File: src/rtl/vend_multi.sv
// Parametrised token vending controller: counts token credit, sells one product per press
// against a price table, hands off to the dispenser and refunds leftover credit.
module vend_multi #(
    parameter int NUM_PRODUCTS = 3,
    parameter int CREDIT_W = 4,
    parameter logic [NUM_PRODUCTS*CREDIT_W-1:0] PRICES = {4'd3, 4'd2, 4'd1},
    parameter int TIMEOUT_CYCLES = 1000,
    localparam int SEL_W = $clog2(NUM_PRODUCTS)
) (
    input  logic                    clk,
    input  logic                    reset,
    input  logic [NUM_PRODUCTS-1:0] button,
    input  logic                    token_in,
    input  logic                    cancel,
    input  logic                    dispense_done,
    output logic                    select_valid,
    output logic [SEL_W-1:0]        select_id,
    output logic                    refund_valid,
    output logic [CREDIT_W-1:0]     refund_count,
    output logic                    token_reject,
    output logic                    insufficient,
    output logic [CREDIT_W-1:0]     credit,
    output logic                    busy
);

    localparam int TMO_W = (TIMEOUT_CYCLES > 1) ? $clog2(TIMEOUT_CYCLES) : 1;
    localparam logic [TMO_W-1:0] TMO_LAST = (TIMEOUT_CYCLES > 0) ? TMO_W'(TIMEOUT_CYCLES - 1) : '0;
    localparam logic [CREDIT_W-1:0] CREDIT_MAX = '1;

    typedef enum logic [1:0] {S_IDLE, S_CREDIT, S_DISPENSE, S_REFUND} state_t;

    state_t              state_q, state_d;
    logic [CREDIT_W-1:0] credit_q, credit_d;
    logic                select_valid_q, select_valid_d;
    logic [SEL_W-1:0]    select_id_q, select_id_d;
    logic                refund_valid_q, refund_valid_d;
    logic [CREDIT_W-1:0] refund_count_q, refund_count_d;
    logic                token_reject_q, token_reject_d;
    logic                insufficient_q, insufficient_d;
    logic                busy_q, busy_d;
    logic [TMO_W-1:0]    tmo_q, tmo_d;

    int                  press_i;
    logic                press_found;
    logic [CREDIT_W-1:0] price;

    always_comb begin
        press_i     = 0;
        press_found = 1'b0;
        for (int i = 0; i < NUM_PRODUCTS; i++) begin
            if (button[i] && !press_found) begin
                press_i     = i;
                press_found = 1'b1;
            end
        end
        price = PRICES[press_i*CREDIT_W +: CREDIT_W];
    end

    always_comb begin
        state_d        = state_q;
        credit_d       = credit_q;
        select_valid_d = select_valid_q;
        select_id_d    = select_id_q;
        refund_valid_d = 1'b0;
        refund_count_d = '0;
        token_reject_d = 1'b0;
        insufficient_d = 1'b0;
        tmo_d          = '0;

        case (state_q)
            S_IDLE, S_CREDIT: begin
                // A press owns the cycle: any token alongside it is turned away.
                if (press_found) begin
                    token_reject_d = token_in;
                    if (credit_q >= price) begin
                        state_d        = S_DISPENSE;
                        select_valid_d = 1'b1;
                        select_id_d    = SEL_W'(press_i);
                        credit_d       = credit_q - price;
                    end else begin
                        insufficient_d = 1'b1;
                    end
                end else if (cancel && state_q == S_CREDIT) begin
                    token_reject_d = token_in;
                    state_d        = S_REFUND;
                    refund_valid_d = 1'b1;
                    refund_count_d = credit_q;
                    credit_d       = '0;
                end else if (token_in) begin
                    if (credit_q == CREDIT_MAX) begin
                        token_reject_d = 1'b1;
                    end else begin
                        credit_d = credit_q + 1'b1;
                        state_d  = S_CREDIT;
                    end
                end else if (state_q == S_CREDIT && TIMEOUT_CYCLES > 0) begin
                    if (tmo_q == TMO_LAST) begin
                        state_d        = S_REFUND;
                        refund_valid_d = 1'b1;
                        refund_count_d = credit_q;
                        credit_d       = '0;
                    end else begin
                        tmo_d = tmo_q + 1'b1;
                    end
                end
            end
            S_DISPENSE: begin
                token_reject_d = token_in;
                if (dispense_done) begin
                    select_valid_d = 1'b0;
                    select_id_d    = '0;
                    if (credit_q != '0) begin
                        state_d        = S_REFUND;
                        refund_valid_d = 1'b1;
                        refund_count_d = credit_q;
                        credit_d       = '0;
                    end else begin
                        state_d = S_IDLE;
                    end
                end
            end
            default: begin
                token_reject_d = token_in;
                state_d        = S_IDLE;
            end
        endcase

        busy_d = (state_d == S_DISPENSE) || (state_d == S_REFUND);
    end

    always_ff @(posedge clk) begin
        if (reset) begin
            state_q        <= S_IDLE;
            credit_q       <= '0;
            select_valid_q <= 1'b0;
            select_id_q    <= '0;
            refund_valid_q <= 1'b0;
            refund_count_q <= '0;
            token_reject_q <= 1'b0;
            insufficient_q <= 1'b0;
            busy_q         <= 1'b0;
            tmo_q          <= '0;
        end else begin
            state_q        <= state_d;
            credit_q       <= credit_d;
            select_valid_q <= select_valid_d;
            select_id_q    <= select_id_d;
            refund_valid_q <= refund_valid_d;
            refund_count_q <= refund_count_d;
            token_reject_q <= token_reject_d;
            insufficient_q <= insufficient_d;
            busy_q         <= busy_d;
            tmo_q          <= tmo_d;
        end
    end

    assign select_valid = select_valid_q;
    assign select_id    = select_id_q;
    assign refund_valid = refund_valid_q;
    assign refund_count = refund_count_q;
    assign token_reject = token_reject_q;
    assign insufficient = insufficient_q;
    assign credit       = credit_q;
    assign busy         = busy_q;

endmodule

File: config.mk
export PLATFORM = ihp-sg13g2
export DESIGN_NAME = vend_multi
export DESIGN_NICKNAME = d
export VERILOG_FILES = /design/src/rtl/vend_multi.sv
export SDC_FILE = /design/constraint.sdc
export NUM_CORES = 1
export LEC_CHECK = 0
export ABC_CLOCK_PERIOD_IN_PS = 1700
export BUFFER_PORTS_ARGS = -buffer_cell sg13g2_buf_4
export CORE_MARGIN = 22
export CORE_UTILIZATION = 45
export DETAILED_ROUTE_END_ITERATION = 7
export HOLD_SLACK_MARGIN = 0.08
export MAX_ROUTING_LAYER = Metal4
export PLACE_DENSITY_LB_ADDON = 0.05
export SLEW_MARGIN = 20
export SYNTH_ARGS = -nofsm -noshare
export SYNTH_HDL_FRONTEND = slang
export SYNTH_SLANG_ARGS = --single-unit
File: constraint.sdc
create_clock -name clk -period 1.7 [get_ports clk]
set_input_delay 0.085 -clock clk [delete_from_list [all_inputs] [get_ports clk]]
set_output_delay 0.085 -clock clk [all_outputs]
set_load 0.05 [all_outputs]
# == Word level (Yosys, flattened, before mapping) ==
# Index checks and enable logic that the tools add are counted.
# totals
word_cells,101
register_bits,27
# op_classes
n_addsub,3
magnitude_cmp,1
n_eq_ne,14
n_reduce_logical,14
mux,55
n_shift,1
bitwise_logic,3
# ops
operator,n
$mux W4,16
$shiftx A12 B32 Y4 const A,1
$mux W2,13
$mux W1,20
$pmux W4 S2,2
$ne A5 B5 Y1 const B,3
$add A10 B1 Y10 const B,1
$eq A10 B10 Y1 const B,1
$ne A2 B2 Y1 const B,4
$pmux W2 S2,2
$reduce_and A7 Y1,1
$reduce_or A7 Y1,1
$eq A2 B2 Y1 const B,3
$add A4 B1 Y4 const B,1
$eq A4 B4 Y1 const B,1
$ge A4 B4 Y1,1
$pmux W1 S2,2
$reduce_and A4 Y1,1
$reduce_bool A4 Y1,1
$sub A4 B4 Y4,1
$logic_and A1 B1 Y1,3
$ne A3 B3 Y1 const B,1
$not A1 Y1,3
$reduce_or A3 Y1,1
6 further kinds,7

# == Longest topological paths before layout ==
# depth
ltp_word,14
depth_mapped,8
ltp_nobuf,6

# == Least setup slack after synthesis ==
# Ideal clock, no wire load.
# synth_timing
path_type,register to register
startpoint,"register credit_q[2], in the netlist credit[2]"
endpoint,"register credit_q[1], in the netlist credit[1]"
path_buffers,1
required_ns,1.578
arrival_ns,1.138
setup_slack_ns,0.440
path_stages_with_launch,8
period_less_slack_ns,1.260
path_cell_list,dfrbpq_1 buf_8 nor4_1 nor2_1 a21oi_1 a22oi_1 nand2b_1 mux2_1
# synth_between
elab_chain_cells,3
# synth_lines
element,line_no,source
"start, declared",33,"logic [CREDIT_W-1:0] credit_q, credit_d;"
"start signal, assigned",145,credit_q <= credit_d;
"$ge A4 B4 Y1, or another cell as far along",75,if (credit_q >= price) begin
"$ne A3 B3 Y1 (no source line), or another cell as far along",-,
$reduce_and A7 Y1 (no source line) (*),-,
# Every way passes the cells marked *; elsewhere a longest branch is shown, timed or not.
# A chain may end at the register's enable or synchronous reset.

# == Worst setup path in the final report ==
# layout_timing
startpoint,"register credit_q[0], in the netlist credit[0]"
endpoint,"register select_id_q[1], in the netlist select_id[1]"
# layout_between
elab_chain_cells,3
# layout_lines
element,line_no,source
$ge A4 B4 Y1,75,
$ne A2 B2 Y1 (no source line),-,
$reduce_and A4 Y1 (no source line),-,
"end signal, assigned",147,select_id_q <= select_id_d;
"end, declared",35,"logic [SEL_W-1:0] select_id_q, select_id_d;"
# No other way between the ends.

==> load_flow_metrics.sql <==
INSERT INTO impl_metrics (metric_group, metric, value, unit) VALUES
('outcome', 'outcome', 'complete, no violations', ''),
('routing', 'metal2_length', '2480', 'um'),
('routing', 'total_length_of_routed_metal4_wires', '113', 'um'),
('routing', 'detailroute.via_count', '1296', ''),
('synth', 'flop_and_latch_count_out_of_synthesis', '26', ''),
('finish', 'layout_commonest_cell', 'sg13g2_buf_4', ''),
('die', 'initial_core_util', '46.9', '%'),
('sta', 'timing.final.crit_share', '78.9', '%'),
('sta', 'layout_min_cycle_time', '1.34', 'ns'),
('setup_path', 'timing.critical_path.cells', 'buf_1, buf_1, nor3_1, o21ai_1, nand2b_1, and2_1, nor3_1, a21o_1', ''),
('setup_path', 'critical_path.startpoint_type', 'register', ''),
('sta', 'final.setup_skew', '0.00541', 'ns'),
('sta', 'finalSetupTns', '0', 'ns'),
('grt', 'pin_count_of_the_biggest_net_entering_global_routing', '9', ''),
('grt', 'number_of_antenna_violations_at_the_first_check_in_global_routing', '0', ''),
('placed_design', 'place.port_buffers', '22', ''),
('routing', 'remaining_drc_errors', '0', ''),
('cts', 'worst_skew_pair.late_latency', '0.20', 'ns'),
('routing', 'post_drt_wl_per_cell', '20.6', 'um'),
('grt', 'number_of_global_route_vias_before_repair', '1329', ''),
('sta', 'final_hold_viol_count', '0', ''),
('placed_design', 'dp_worst_setup_slack', '0.377', 'ns'),
('die', 'placementRows', '20', ''),
('synth', 'synth_seq_area_share', '45.9', '%'),
('cts', 'tritoncts', 'done', ''),
('sta', 'max_clock_freq', '746', 'MHz'),
('setup_path', 'cpMaxStageDelayCell', 'sg13g2_dfrbpq_1', ''),
('setup_path', 'worstRegToRegCells', '8', ''),
('flow_run', 'max_cap_viol_count', '0', ''),
('power', 'power_per_cell_area', '606', 'nW/um2'),
('setup_path', 'cp_data_required_time', '1.78', 'ns'),
('finish', 'drive_above_1_share', '12.5', '%'),
('cts', 'maximum_root_to_sink_buffer_count', '2', ''),
('setup_path', 'largest_stage_delay_on_the_critical_path', '0.24', 'ns'),
('sta', 'rsz_0062_raised_after_global_routing', 'false', ''),
('setup_path', 'reg2reg_slack', '0.36', 'ns'),
('power', 'vdd_ir_drop_max', '5160', 'uV'),
('sta', 'worstMarginPinSlew', '0.316', 'ns'),
('die', 'floorplan.io_pins', '23', ''),
('setup_path', 'worstReg2RegStart', 'credit[0]$_SDFFE_PP0P_', ''),
('setup_path', 'worstReg2RegEnd', 'select_id[1]$_SDFFE_PP0P_', ''),
('grt', 'grt.total_usage', '6.28', '%'),
('setup_path', 'critPathBufInv', '2', ''),
('cts', 'cts_inserted_buffers', '5', ''),
('setup_path', 'worstPathArrival', '1.42', 'ns'),
('finish', 'layout_common_cells', 'sg13g2_buf_4 (27), sg13g2_dfrbpq_1 (26), sg13g2_tiehi (26)', ''),
('synth', 'synthCells', '175', ''),
('sta', 'setup_ws', '0.360', 'ns'),
('synth', 'post_synth_instance_area', '2780', 'um2'),
('finish', 'diodes', '0', ''),
('power', 'report.power.total', '2.01', 'mW'),
('setup_path', 'instance_count_on_the_critical_path', '8', ''),
('hold_path', 'hold_path_class', 'in -> reg', ''),
('finish', 'nets', '240', ''),
('grt', 'grt_first_pass_wirelength', '7770', 'um'),
('setup_path', 'critical_path.top_delay_family', 'simple AND/OR/NAND/NOR gates', ''),
('setup_path', 'timing_worst_setup_path_type', 'reg -> reg', ''),
('sta', 'slew_violations', '0', ''),
('die', 'core-area', '5910', 'um2'),
('routing', 'dr_wl_metal3', '2180', 'um'),
('die', 'die_h', '123', 'um'),
('setup_path', 'setup.worst_path.end', 'select_id[1]$_SDFFE_PP0P_', ''),
('synth', 'netlist-cell-type-count', '29', ''),
('placed_design', 'dp.final_hpwl', '3780', 'um'),
('cts', 'cts_num_sinks', '26', ''),
('setup_path', 'critical_path.max_fanout', '8', ''),
('cts', 'post_cts.repair.setup_buffers', '0', ''),
('routing', 'drt-initial-drc-count', '42', ''),
('sta', 'drv_fanout', '0', ''),
('cts', 'worst_setup_hold_path_clk_slew', '0.05', 'ns'),
('power', 'p_leak', '173', 'nW');
-- worst register-to-register path, stage delays in order (launching register included) --
cell	delay, ns
sg13g2_dfrbpq_1	0.24
sg13g2_buf_1	0.19
sg13g2_buf_1	0.13
sg13g2_nor3_1	0.06
sg13g2_o21ai_1	0.18
sg13g2_nand2b_1	0.11
sg13g2_and2_1	0.12
sg13g2_nor3_1	0.09
sg13g2_a21o_1	0.09
-- cells in the mapped netlist, drive strengths merged --
| master | instances | share of area (%) |
|---|---|---|
| nand3 | 6 | 2.0 |
| a22oi | 3 | 1.2 |
| mux2 | 1 | 0.65 |
| a221oi | 4 | 2.1 |
| and3 | 2 | 0.92 |
| nand3b | 2 | 0.92 |
| nand4 | 7 | 2.7 |
| buf | 9 | 5.5 |
| o21ai | 8 | 2.6 |
| tiehi | 1 | 0.26 |
| or2 | 3 | 0.98 |
| or3 | 1 | 0.46 |
| nand2b | 11 | 3.6 |
| xor2 | 5 | 2.6 |
| and2 | 7 | 2.3 |
| a21o | 7 | 3.2 |
| dfrbpq | 26 | 46 |
| inv | 3 | 0.59 |
| xnor2 | 4 | 2.1 |
| a21oi | 12 | 3.9 |
| nor2 | 24 | 6.4 |
| nor3 | 5 | 1.6 |
| nor2b | 7 | 2.3 |
| nor4 | 3 | 1.6 |
| nand2 | 14 | 3.7 |
-- worst min-delay path by stage --
stage                  start  cells after the start                         to  slack [ns]
2_1_floorplan       token_in                      2    token_reject$_SDFF_PP0_        0.17
3_3_place_gp           reset                      2    insufficient$_SDFF_PP0_        0.25
3_5_place_dp           reset                      2    insufficient$_SDFF_PP0_        0.26
4_1_cts            button[2]                      4  select_id[1]$_SDFFE_PP0P_        0.15
5_1_grt        dispense_done                      3            busy$_SDFF_PP0_        0.15
6_report           button[2]                      4  select_id[1]$_SDFFE_PP0P_        0.15
-- what timing repair did --
action / in CTS / in global routing
hold buffers: 2 / 0
endpoints found under the hold margin: 2 / 0
setup endpoints to repair: 0 / 0
gates resized for setup: 0 / 0
-- power by group --
part / total [mW] / internal [mW] / switching (mW)
Combinational: 0.758 / 0.288 / 0.471
Clock: 0.245 / 0.112 / 0.132
Sequential: 1.00 / 0.956 / 0.0478
-- layer usage --
| metal | GRT usage (%) | vias to the layer above | part of all wire (%) |
|---|---|---|---|
| Metal1 | - | 712 | - |
| Metal2 | 11.1 | 561 | 52 |
| Metal4 | 0.0308 | 0 | 2.4 |
| Metal5 | - | - | 0 |
| Metal3 | 7.34 | 23 | 46 |
-- metrics by stage --
step | area, um2 | utilization [%] | hold WS (ns) | instances
floorplan | 2960 | - | 0.171 | 200
CTS | 3310 | 56.0 | 0.147 | 232
finish | 3310 | 56.0 | 0.148 | 232
global route | 3310 | 56.0 | 0.154 | 232
global placement | 3200 | 54.0 | 0.253 | 223
detailed placement | 3200 | 54.0 | 0.259 | 223
-- logic make-up after synthesis --
| group | after synthesis | synth area share [%] |
|---|---|---|
| other | 1 | 0.261 |
| buffers and inverters | 12 | 6.08 |
| muxes | 1 | 0.654 |
| and+or+nand+nor | 92 | 29.4 |
| AOI/OAI and AO/OA | 34 | 13.0 |
| xor gates and xnor gates | 9 | 4.71 |
| DFF | 26 | 45.9 |
-- final cells by class --
class                   count  area (um2)
tie cells                  26         189
repair buffers             34         425
multi-input cells         136        1330
inverters                   3        16.3
clock buffers               5        72.6
flip-flops and latches     26        1270
clock inverters             2        10.9
fillers                   359        2600
-- registers in the layout, indices dropped and copies added (netlist names) --
signal / count
busy: 1
credit: 4
insufficient: 1
refund_count: 4
refund_valid: 1
select_id: 2
select_valid: 1
state_q: 1
tmo_q: 10
token_reject: 1
Note: power is estimated with default switching activity, not from simulation.
